[config.mk]
export PLATFORM = ihp-sg13g2
export DESIGN_NAME = alarm_seq_ctrl_flat
export DESIGN_NICKNAME = d
export VERILOG_FILES = /design/src/rtl/alarm_seq_ctrl_if.sv /design/src/rtl/alarm_seq_ctrl.sv /design/src/flat_wrapper.sv
export SDC_FILE = /design/constraint.sdc
export NUM_CORES = 1
export LEC_CHECK = 0
export BUFFER_PORTS_ARGS = -buffer_cell sg13g2_buf_2
export CAP_MARGIN = 10
export CELL_PAD_IN_SITES_DETAIL_PLACEMENT = 2
export CELL_PAD_IN_SITES_GLOBAL_PLACEMENT = 2
export CORE_MARGIN = 20
export CORE_UTILIZATION = 33
export DETAILED_ROUTE_END_ITERATION = 6
export GPL_TIMING_DRIVEN = 0
export PLACE_DENSITY = 0.79
export SYNTH_ARGS = -nofsm -noshare
export SYNTH_HDL_FRONTEND = slang
export SYNTH_SLANG_ARGS = --single-unit
export TNS_END_PERCENT = 20
[constraint.sdc]
create_clock -name clk -period 1.6 [get_ports clk]
set_input_delay 0.32 -clock clk [delete_from_list [all_inputs] [get_ports clk]]
set_output_delay 0.32 -clock clk [all_outputs]
set_load 0.02 [all_outputs]
[src/rtl/alarm_seq_ctrl_if.sv]
// rtl/alarm_seq_ctrl_if.sv - keypad/sensor inputs and annunciator outputs of the alarm sequencer
interface alarm_seq_ctrl_if #(
  parameter int CNT_W = 6
);
  logic             arm;
  logic             disarm;
  logic             panic;
  logic             window;
  logic             door;
  logic             garage;
  logic             enable;
  logic             exiting;
  logic             siren;
  logic             alarm_mem;
  logic             arm_fault;
  logic [2:0]       state;
  logic [CNT_W-1:0] count;

  modport master (
    output arm, disarm, panic, window, door, garage,
    input  enable, exiting, siren, alarm_mem, arm_fault, state, count
  );

  modport slave (
    input  arm, disarm, panic, window, door, garage,
    output enable, exiting, siren, alarm_mem, arm_fault, state, count
  );
endinterface

[src/rtl/alarm_seq_ctrl.sv]
// rtl/alarm_seq_ctrl.sv - timed arm/exit/entry/siren sequencer for the home-security alarm
module alarm_seq_ctrl #(
  parameter int EXIT_CYCLES  = 16,
  parameter int ENTRY_CYCLES = 8,
  parameter int SIREN_CYCLES = 32,
  parameter int CNT_W        = 6
) (
  input  logic             clk,
  input  logic             rst_n,
  alarm_seq_ctrl_if.slave  bus
);
  typedef enum logic [2:0] {
    DISARMED    = 3'd0,
    EXIT_DELAY  = 3'd1,
    ARMED       = 3'd2,
    ENTRY_DELAY = 3'd3,
    ALARM       = 3'd4,
    SILENCED    = 3'd5
  } state_t;

  localparam logic [CNT_W-1:0] EXIT_LOAD  = CNT_W'(EXIT_CYCLES - 1);
  localparam logic [CNT_W-1:0] ENTRY_LOAD = CNT_W'(ENTRY_CYCLES - 1);
  localparam logic [CNT_W-1:0] SIREN_LOAD = CNT_W'(SIREN_CYCLES - 1);

  state_t           state_q, state_d;
  logic [CNT_W-1:0] count_q, count_d;
  logic             fault_q, fault_d;

  always_ff @(posedge clk or negedge rst_n) begin
    if (!rst_n) begin
      state_q <= DISARMED;
      count_q <= '0;
      fault_q <= 1'b0;
    end else begin
      state_q <= state_d;
      count_q <= count_d;
      fault_q <= fault_d;
    end
  end

  // Counter is loaded on state entry and only ever counts down to zero.
  always_comb begin
    state_d = state_q;
    count_d = count_q;
    fault_d = 1'b0;
    if (bus.panic) begin
      state_d = ALARM;
      count_d = SIREN_LOAD;
    end else if (bus.disarm) begin
      state_d = DISARMED;
      count_d = '0;
    end else begin
      case (state_q)
        DISARMED: begin
          if (bus.arm) begin
            if (bus.window || bus.door || bus.garage) begin
              fault_d = 1'b1;
            end else begin
              state_d = EXIT_DELAY;
              count_d = EXIT_LOAD;
            end
          end
        end
        EXIT_DELAY: begin
          if (count_q == '0) state_d = ARMED;
          else               count_d = count_q - 1'b1;
        end
        ARMED: begin
          if (bus.window || bus.garage) begin
            state_d = ALARM;
            count_d = SIREN_LOAD;
          end else if (bus.door) begin
            state_d = ENTRY_DELAY;
            count_d = ENTRY_LOAD;
          end
        end
        ENTRY_DELAY: begin
          if (bus.window || bus.garage || count_q == '0) begin
            state_d = ALARM;
            count_d = SIREN_LOAD;
          end else begin
            count_d = count_q - 1'b1;
          end
        end
        ALARM: begin
          if (count_q == '0) state_d = SILENCED;
          else               count_d = count_q - 1'b1;
        end
        SILENCED: begin
          state_d = SILENCED;
        end
        default: begin
          state_d = DISARMED;
          count_d = '0;
        end
      endcase
    end
  end

  assign bus.state     = state_q;
  assign bus.count     = count_q;
  assign bus.arm_fault = fault_q;
  assign bus.enable    = (state_q == EXIT_DELAY) || (state_q == ARMED) ||
                         (state_q == ENTRY_DELAY) || (state_q == ALARM) ||
                         (state_q == SILENCED);
  assign bus.exiting   = (state_q == EXIT_DELAY);
  assign bus.siren     = (state_q == ALARM);
  assign bus.alarm_mem = (state_q == ALARM) || (state_q == SILENCED);
endmodule

[src/flat_wrapper.sv]
// flat-port wrapper written by rule: the top's interface ports become plain ports
module alarm_seq_ctrl_flat 
#(
  parameter int EXIT_CYCLES  = 16,
  parameter int ENTRY_CYCLES = 8,
  parameter int SIREN_CYCLES = 32,
  parameter int CNT_W        = 6
)
  (clk, rst_n, bus_arm, bus_disarm, bus_panic, bus_window, bus_door, bus_garage, bus_enable, bus_exiting, bus_siren, bus_alarm_mem, bus_arm_fault, bus_state, bus_count);
  alarm_seq_ctrl_if #(.CNT_W(CNT_W)) bus_i ();
  input  logic clk;
  input  logic rst_n;
  input wire logic [$bits(bus_i.arm)-1:0] bus_arm;
  input wire logic [$bits(bus_i.disarm)-1:0] bus_disarm;
  input wire logic [$bits(bus_i.panic)-1:0] bus_panic;
  input wire logic [$bits(bus_i.window)-1:0] bus_window;
  input wire logic [$bits(bus_i.door)-1:0] bus_door;
  input wire logic [$bits(bus_i.garage)-1:0] bus_garage;
  output wire logic [$bits(bus_i.enable)-1:0] bus_enable;
  output wire logic [$bits(bus_i.exiting)-1:0] bus_exiting;
  output wire logic [$bits(bus_i.siren)-1:0] bus_siren;
  output wire logic [$bits(bus_i.alarm_mem)-1:0] bus_alarm_mem;
  output wire logic [$bits(bus_i.arm_fault)-1:0] bus_arm_fault;
  output wire logic [$bits(bus_i.state)-1:0] bus_state;
  output wire logic [$bits(bus_i.count)-1:0] bus_count;
  assign bus_i.arm = bus_arm;
  assign bus_i.disarm = bus_disarm;
  assign bus_i.panic = bus_panic;
  assign bus_i.window = bus_window;
  assign bus_i.door = bus_door;
  assign bus_i.garage = bus_garage;
  assign bus_enable = bus_i.enable;
  assign bus_exiting = bus_i.exiting;
  assign bus_siren = bus_i.siren;
  assign bus_alarm_mem = bus_i.alarm_mem;
  assign bus_arm_fault = bus_i.arm_fault;
  assign bus_state = bus_i.state;
  assign bus_count = bus_i.count;
  alarm_seq_ctrl #(.EXIT_CYCLES(EXIT_CYCLES), .ENTRY_CYCLES(ENTRY_CYCLES), .SIREN_CYCLES(SIREN_CYCLES), .CNT_W(CNT_W)) u_core (.clk(clk), .rst_n(rst_n), .bus(bus_i));
endmodule
# Yosys cells after proc, flatten, opt, wreduce, memory -nomap -nowiden
# Cells that the tools add are included.
[totals]
register_bits = 10
inputBits = 8
output_inout_bits = 14
elab_cells = 55
[op_classes]
n_addsub = 1
eq_ne = 13
n_mux = 24
n_reduce_logical = 14
[ops]
columns = ["cell", "n"]
rows = [
  ["$mux 6", 8],
  ["$pmux 6 s5", 1],
  ["$mux 3", 9],
  ["$pmux 3 s6", 1],
  ["$ne 4x3->1 const B", 3],
  ["$ne 4x4->1 const B", 3],
  ["$logic_or 1x1->1", 9],
  ["$eq 3x2->1 const B", 2],
  ["$eq 3x3->1 const B", 2],
  ["$logic_not 6->1", 1],
  ["$reduce_and 6->1", 1],
  ["$sub 6x1->6 const B", 1],
  ["$mux 1", 5],
  ["$ne 5x4->1 const B", 1],
  ["$reduce_and 5->1", 1],
  ["$eq 3x1->1 const B", 1],
  ["$logic_not 3->1", 1],
  ["$ne 3x3->1 const B", 1],
  ["$reduce_or 2->1", 1],
]

# Logic depth before layout (Yosys ltp)
# Gate-level depths: netlist of the first run.
[depth]
ltp_word = 7
mapped_depth = 8
ltp_nobuf = 5

# Worst setup path after synthesis of the first run
# OpenSTA, ideal clock, no wires.
[synth_path]
kind = "register to register"
startpoint = "reg u_core.count_q[0] (netlist: u_core.bus.count[0])"
endpoint = "reg u_core.count_q[1] (netlist: u_core.bus.count[1])"
setup_time_ps = 127
t_arrival_ps = 1177
required_ps = 1473
setup_slack_ps = 296
path_stages_with_launch = 9
path_buffers = 3
synth_period_minus_slack_ps = 1304
path_cell_list = "dfrbpq_1 -> buf_8 -> or4_1 -> buf_4 -> o21ai_1 -> and4_1 -> buf_8 -> mux2_1 -> o21ai_1"
[synth_via]
elab_chain_cells = 6
elab_cells_between_ends = 10
cone_classes = "1 x add/sub; 1 x eq/ne; 5 x mux; 3 x reduce/logical"
[synth_rtl]
columns = ["item", "line", "text"]
rows = [
  ["start: declaration", "alarm_seq_ctrl.sv:26", "logic [CNT_W-1:0] count_q, count_d;"],
  ["start signal: assignment", "alarm_seq_ctrl.sv:36", "count_q <= count_d;"],
  ["branches (longest 6 deep; another with $sub 6x1->6)", "--", ""],
]
# Parallel ways; which one is timed is not known. The select of a mux whose other input is x is not followed.
# A chain may end at the register's enable or synchronous reset.

# Worst setup path in the final report of the first run
[layout_path]
startpoint = "reg u_core.state_q[0] (netlist: u_core.bus.state[0])"
endpoint = "out bus_siren"
[layout_via]
elab_chain_cells = 1
[layout_rtl]
columns = ["item", "line", "text"]
rows = [
  ["start: declaration", "alarm_seq_ctrl.sv:25", "state_t state_q, state_d;"],
  ["start signal: assignment", "alarm_seq_ctrl.sv:35", "state_q <= state_d;"],
  ["$eq 3x3->1", "alarm_seq_ctrl.sv:107", "assign bus.siren = (state_q == ALARM);"],
  ["end: declaration", "flat_wrapper.sv:21", "output wire logic [$bits(bus_i.siren)-1:0] bus_siren;"],
]
# No other way between the ends.

==> results of run 1 <==
[report_power, final]
group          internal [mW]  total, mW  switching, mW
logic                 0.0852      0.193          0.108
clock network         0.0377      0.100         0.0623
registers              0.349      0.361         0.0122
[synth_stat cells]
cell type  number
nand4_1         2
xnor2_1         1
or2_2           1
mux2_1          2
or4_2           1
nand3_1         4
nor3_1          6
nand2b_1        3
a22oi_1         6
inv_2           1
or2_1           2
nor2b_1         6
o21ai_1        16
nor4_1          1
and4_1          1
buf_4           1
buf_8           4
a21o_1          5
inv_1           9
or4_1           1
and2_1          1
buf_1           2
a21oi_1         7
xor2_1          2
dfrbpq_1       10
nor2_1         13
nand2_1        10
a221oi_1        2
[registers in the layout, indices dropped and copies added, names as in the netlist]
| signal | cells |
|---|---|
| u_core.bus.count | 6 |
| u_core.bus.state | 3 |
| u_core.bus.arm_fault | 1 |
[stage by stage]
stage	setup WS [ns]	power [mW]
2_1_floorplan	0.2960	0.4930
3_3_place_gp	0.1774	0.5515
3_5_place_dp	0.1686	0.5605
4_1_cts	0.1044	0.6576
5_1_grt	0.009425	0.6846
6_report	0.1040	0.6538
[layer usage]
| layer | routed length (um) | vias up | GRT usage [%] |
|---|---|---|---|
| Metal1 | - | 484 | - |
| Metal2 | 2291 | 464 | 13.48 |
| Metal3 | 1974 | 14 | 8.001 |
| Metal4 | 75 | 0 | 0 |
| Metal5 | 0 | - | 0 |
[cells by family after synthesis]
logic type             Yosys count  synth area share, %
AO/OA/AOI/OAI                   36                23.31
XOR/XNOR                         3                2.772
buffers and inverters           17                11.43
flip-flops                      10                31.18
multiplexers                     2                2.310
AND/OR/NAND/NOR                 52                28.99
[worst max-delay path by stage]
stage	endpoint	start	depth (start not counted)	slack [ns]
3_3_place_gp	u_core.bus.count[1]	bus_window	7	0.18
4_1_cts	bus_siren	u_core.bus.state[0]	6	0.10
5_1_grt	u_core.bus.count[1]	u_core.bus.state[0]	8	0.009
6_report	bus_siren	u_core.bus.state[0]	6	0.10
2_1_floorplan	u_core.bus.count[1]	u_core.bus.count[0]	8	0.30
3_5_place_dp	u_core.bus.count[1]	bus_window	7	0.17
[cell usage in the layout (no fill, tap or decap), drive strengths merged, types with 4 or more instances in the layout]
cell type  instances
buf               36
o21ai             16
nor2              13
nand2             10
dfrbpq            10
inv               10
a21oi              7
nor3               6
nor2b              6
a22oi              6
a21o               5
nand3              4
[cell type report]
type | count | area (um2) | area share [%]
Buffer | 7 | 123.4 | 6.759
Sequential cell | 10 | 489.9 | 26.84
Inverter | 10 | 56.25 | 3.082
Clock buffer | 3 | 27.22 | 1.491
Multi-Input combinational cell | 93 | 901.8 | 49.40
Timing Repair Buffer | 26 | 226.8 | 12.43
[critical path, cell delays in order (launching register included)]
cell and delay [ns]:
dfrbpq_1 0.22, buf_8 0.09, buf_1 0.14, nor2_1 0.28, nand2_1 0.13, inv_1 0.05, buf_2 0.10
==> metrics.txt, run 1 <==
total track usage=5.194%; root buffer cell=buf_2; CTS tree=built; Die ar.=0.01188 mm2; Site Rows=17; max-cap viol count=0; clk_skew=0.002881 ns; Rel. slew slack=88.16%; Iter 0 DRT Violations=71; CP Max Fanout=8; post-cts sizing count=0; die height=109.0 um; setup violators final=0; Tap Cells=0; Clk Latency, worst-skew pair=0.17 ns; Layout Nets=159; hold_sp=u_core.bus.count[5]; n_diodes=0; grt ovf=0; post-synth cell types=28; fin cells=149; Area contributors post-synth=dfrbpq_1, o21ai_1, buf_8; Critical Path Sink Type=primary output; Hold Path Class=reg2reg; CP Class=reg2out; Synth area leader=dfrbpq_1; capture point of the worst reg-to-reg path=u_core.bus.count[1]; yosys warns=1; Syn-to-layout area delta=16.17%; Slew Viols, Final=0; crit start category=flop; R2R setup slack=0.12 ns; Hold Vio Cnt, Final=0; Net Count, Synth=128; P per Cell Area=358.2 mW/mm2; Min-Delay Path Depth=2; WHS=0.3081 ns; Worst Hold End=u_core.bus.count[5]; Clock Pin Slew Worst Setup and Hold Paths=0.07 ns; initial antenna violation count=0; Final ANT Viol Nets=0; pin count of the biggest net entering global routing=9; DRC Markers=0; cell count after synthesis=120; average cell area after synthesis=13.09 um2; DRT Wirelength=4341 um; first-pass GRT wire length=6861 um; Hold Buf Count CTS=0; Detailed Place HPWL=3538 um; P_leak=165.9 nW; Yosys reg bits=10; cell total after placement=146; core area=0.004411 mm2; vias in the first global route=1021; Vias=962; register area share after synthesis=31.18%; Critical Path RT=1.28 ns; final worst-path cycle share=93.50%; Max H-tree Level=1; io pins=22; per-cell routed wire length=29.13 um; PortBufs=21; Setup Buffers After CTS=0; post-DR vias/cell=6.456; RSZ-0062 raised after global routing=no; R2R depth=8; DRT Pass-1 Iters=4; Fmax=0.6685 GHz; clk buf depth=2; CP arrival=1.18 ns; worst-margin pin slew=0.2969 ns; Clock Sink Count=10; cell area after layout=0.001825 mm2; worst-case vdd ir drop=0.003040 V; status=completed; max-fanout violation count=0; filler instances=314; Syn Std Cell Area=0.001571 mm2; Num CTS Buffers=3; gp weighted congestion=0.5260; Die Wd=109.0 um; Starting Density=35.62%; placed instance area=0.001798 mm2; minimum clock period=1.496 ns; Reg2Reg Launch Point=u_core.bus.state[0]; Final Util=41.38%; TNS Setup=0 ns; share of layout cells above drive strength 1=21.48%; top cell type's share of synthesized area=31.18%
No activity file was read; power rests on OpenSTA's default activity.
==> run 2, diff against run 1 <==
- CORE_UTILIZATION: 33 -> 35
- PLACE_DENSITY: 0.79 -> 0.83
- clock period: 1.6 -> 1.8 ns (I/O delays scaled with it)
==> metrics.txt, run 2 (synthesis gave the netlist of run 1 again) <==
per-cell routed wire length=29.96 um; cell area after layout=0.001825 mm2; Layout Nets=159; final worst-path cycle share=82.92%; Max H-tree Level=1; Tap Cells=0; Die Wd=107 um; part of the power in registers=54.9%; PortBufs=21; hold_sp=u_core.bus.count[5]; initial antenna violation count=0; vias in the first global route=1028; post-DR vias/cell=6.456; Starting Density=36.65%; status=completed; Rel. slew slack=89.34%; DRT Wirelength=4464 um; io pins=22; Min-Delay Path Depth=2; Setup Buffers After CTS=0; crit start category=flop; RSZ-0062 raised after global routing=no; Metal2 wire length=2386 um; setup violators final=0; Clk Latency, worst-skew pair=0.17 ns; capture point of the worst reg-to-reg path=u_core.bus.count[3]; root buffer cell=buf_2; Iter 0 DRT Violations=82; Vias=962; DRC Markers=0; Detailed Place HPWL=3505 um; WL Metal4=71 um; max reg flops=6; Hold Buf Count CTS=0; Switch Pwr=0.1652 mW; max-fanout violation count=0; minimum clock period=1.492 ns; CP Max Fanout=8; Metal3 wire length=2006 um; Site Rows=17; worst-margin pin slew=0.2672 ns; placed instance area=0.001798 mm2; R2R depth=8; core area=0.004287 mm2; switch share=28.27%; Clock Pin Slew Worst Setup and Hold Paths=0.08 ns; register area=489.9 um2; Hold Path Class=reg2reg; clk buf depth=2; Critical Path RT=1.44 ns; Fmax=0.6700 GHz; total track usage=5.711%; Hold Vio Cnt, Final=0; filler instances=317; Final ANT Viol Nets=0; DRT Pass-1 Iters=4; share of layout cells above drive strength 1=21.48%; first-pass GRT wire length=6897 um; clk_skew=0.008653 ns; Reg2Reg Launch Point=u_core.bus.state[0]; CTS tree=built; P per Cell Area=320.1 mW/mm2; Critical Path Sink Type=primary output; Logic pwr share=29.6%; area of the multi-input gates=901.8 um2; Clock Sink Count=10; die height=107 um; commonest non-fill, non-tap cell in the layout=buf_2; Num CTS Buffers=3; Syn-to-layout area delta=16.17%; worst setup path start=u_core.bus.state[0]; grt ovf=0; n_diodes=0; pin count of the biggest net entering global routing=9; CP arrival=1.13 ns; Pint=0.4189 mW; gp weighted congestion=0.5031; clock share of power=15.6%; worst-case vdd ir drop=0.001950 V; R2R setup slack=0.37 ns; commonest cells after routing, fill and taps aside=buf_2, o21ai_1, nor2_1; Setup crit end=bus_siren; max-cap viol count=0; post-cts sizing count=0; Slew Viols, Final=0; TNS Setup=0 ns; Die ar.=0.01145 mm2; CP Class=reg2out; P_leak=155.2 nW
run 2: cell counts in the layout (fill, tap and decap cells not counted):
No cell type changed its count.
run 2: cell type report:
class | instances | area share [%]
inverter | 10 | 3.082
buffer | 7 | 6.759
sequential | 10 | 26.84
clock buffer | 3 | 1.491
multi-input combinational | 93 | 49.40
timing repair buffer | 26 | 12.43
run 2: stage by stage:
step | hold slack (ns) | setup WS, ns | std cells | power, mW | util [%]
2_1_floorplan | 0.3210 | 0.4960 | 120 | 0.4383 | -
3_3_place_gp | 0.2739 | 0.3332 | 141 | 0.4892 | 41.09
3_5_place_dp | 0.2798 | 0.3249 | 146 | 0.4981 | 41.94
4_1_cts | 0.3006 | 0.2856 | 149 | 0.5848 | 42.57
5_1_grt | 0.3244 | 0.1597 | 149 | 0.6091 | 42.57
6_report | 0.2992 | 0.3075 | 149 | 0.5842 | 42.57
run 2: how the worst min path moves through the flow:
stage	endpoint	slack, ns
2_1_floorplan	u_core.bus.count[5]	0.32
3_3_place_gp	u_core.bus.count[5]	0.27
3_5_place_dp	u_core.bus.count[5]	0.28
4_1_cts	u_core.bus.count[5]	0.30
5_1_grt	u_core.bus.count[5]	0.32
6_report	u_core.bus.count[5]	0.30
run 2: metal layers:
metal | vias up | GRT usage (%) | share of wire (%)
Metal5 | - | 0 | 0
Metal4 | 0 | 0.1313 | 1.6
Metal3 | 12 | 8.589 | 45
Metal2 | 466 | 14.97 | 53
Metal1 | 484 | - | -
run 2: power groups by stage:
stage               sequential, mW  clock (mW)  combinational (mW)
CTS                          0.321      0.0905               0.173
detailed placement           0.326           0               0.172
finish                       0.321      0.0909               0.173
global placement             0.326           0               0.164
global route                 0.322      0.0984               0.189
floorplan                    0.333           0               0.105
run 2: critical path: stages, from the launching register on:
cell	delay (ns)
dfrbpq_1	0.22
buf_8	0.09
buf_1	0.14
nor2_1	0.24
nand2_1	0.13
inv_1	0.04
buf_2	0.10
==> run 3, diff against run 2 <==
- CORE_UTILIZATION: 35 -> 30
- PLACE_DENSITY: 0.83 -> 0.76
- clock period: 1.8 -> 1.3 ns (I/O delays scaled with it)
==> metrics.txt, run 3 (synthesis gave the netlist of run 1 again) <==
status=completed; Starting Density=32.07%; P per Cell Area=449.8 mW/mm2; clk_skew=0.0003345 ns; Vias=1014; crit start category=flop; per-cell routed wire length=28.98 um; Layout Nets=173; CP Max Fanout=7; worst-case vdd ir drop=0.002227 V; core area=0.004899 mm2; clk buf depth=2; Hold Vio Cnt, Final=0; Site Rows=18; commonest cells after routing, fill and taps aside=buf_2, buf_1, o21ai_1; total track usage=5.364%; total power=0.8798 mW; commonest non-fill, non-tap cell in the layout=buf_2; RSZ-0062 raised after global routing=yes; root buffer cell=buf_4; Iter 0 DRT Violations=47; CTS tree=built; Syn-to-layout area delta=24.48%; Clk Latency, worst-skew pair=0.17 ns; Tap Cells=0; Hold Path Class=in2reg; Clock Pin Slew Worst Setup and Hold Paths=0.05 ns; P_leak=186.5 nW; Slew Viols, Final=0; Num CTS Buffers=3; max-cap viol count=0; Critical Path RT=1.35 ns; max reg flops=6; vias in the first global route=1127; Final ANT Viol Nets=0; n_diodes=0; grt ovf=0; pin count of the biggest net entering global routing=9; filler instances=361; die height=112.4 um; first-pass GRT wire length=7459 um; io pins=22; Rel. slew slack=88.58%; Max H-tree Level=1; final worst-path cycle share=96.42%; register area=495.3 um2; fin cells=164; Fmax=0.7978 GHz; gp weighted congestion=0.4978; Die ar.=0.01263 mm2; Clock Sink Count=10; Hold Buf Count CTS=0; max-fanout violation count=0; worst-margin pin slew=0.2864 ns; Critical Path Sink Type=flop; share of layout cells above drive strength 1=22.56%; DRC Markers=0; post-DR vias/cell=6.183; Die Wd=112.4 um; setup violators final=0; cell total after placement=146; CP Class=reg2reg; PortBufs=21; Detailed Place HPWL=3616 um; CP arrival=1.30 ns; DRT Pass-1 Iters=4; initial antenna violation count=0; DRT Wirelength=4752 um; area of the multi-input gates=905.4 um2; minimum clock period=1.253 ns
==> run 3: metrics by stage <==
step                utilization (%)  area, um2  hold slack (ns)  setup WS [ns]   TNS (ns)
floorplan                         -       1573           0.3210        0.03040          0
global placement              36.00       1764           0.2744       -0.07537   -0.07821
detailed placement            36.74       1800           0.2781        -0.1241    -0.4209
CTS                           39.89       1954           0.2729      -0.009049  -0.009049
global route                  39.93       1956           0.2851       -0.03758   -0.08670
finish                        39.93       1956           0.2806        0.04659          0
==> run 3: repair_timing <==
item	4_1_cts	5_1_grt
setup buffers	12	4
pin swaps	5	8
endpoints found under the setup margin	9	11
gates resized for setup	4	4
endpoints found under the hold margin	0	0
==> run 3: metal layers <==
layer / wire, um / vias to the layer above / track usage, %
Metal2: 2495 / 479 / 13.22
Metal5: 0 / - / 0
Metal3: 2203 / 21 / 8.800
Metal1: - / 514 / -
Metal4: 52 / 0 / 0
==> run 3: area by class of cell <==
type | count | share of cell area (%)
clock buffers | 4 | 2.597
multi-input cells | 93 | 46.29
inverters | 10 | 2.876
flip-flops and latches | 10 | 25.32
plain buffers | 5 | 4.360
repair buffers | 42 | 18.55
==> run 3: critical path, cell delays in order (launching register included) <==
cell and delay [ns]:
dfrbpq_1 0.21, or4_1 0.27, o21ai_1 0.11, and4_1 0.19, buf_8 0.09, mux2_1 0.16
o21ai_1 0.09
==> run 3: where the power goes <==
group,internal [mW],switching (mW)
clock,0.0936,0.0810
sequential,0.434,0.0138
combinational,0.114,0.143
total,0.642,0.237
==> run 3: final timing paths <==
check | start | end | slack (ns) | cells past startpoint
setup / recovery | u_core.bus.count[2] | u_core.bus.count[1] | 0.05 | 6
hold / removal | bus_arm | u_core.bus.arm_fault | 0.28 | 3
setup reg to reg | u_core.bus.count[2] | u_core.bus.count[1] | 0.05 | 6
hold reg to reg | u_core.bus.count[5] | u_core.bus.count[5] | 0.29 | 2
max in group asynchronous | rst_n | u_core.bus.arm_fault | 0.68 | 2
min in group asynchronous | rst_n | u_core.bus.state[0] | 0.29 | 1
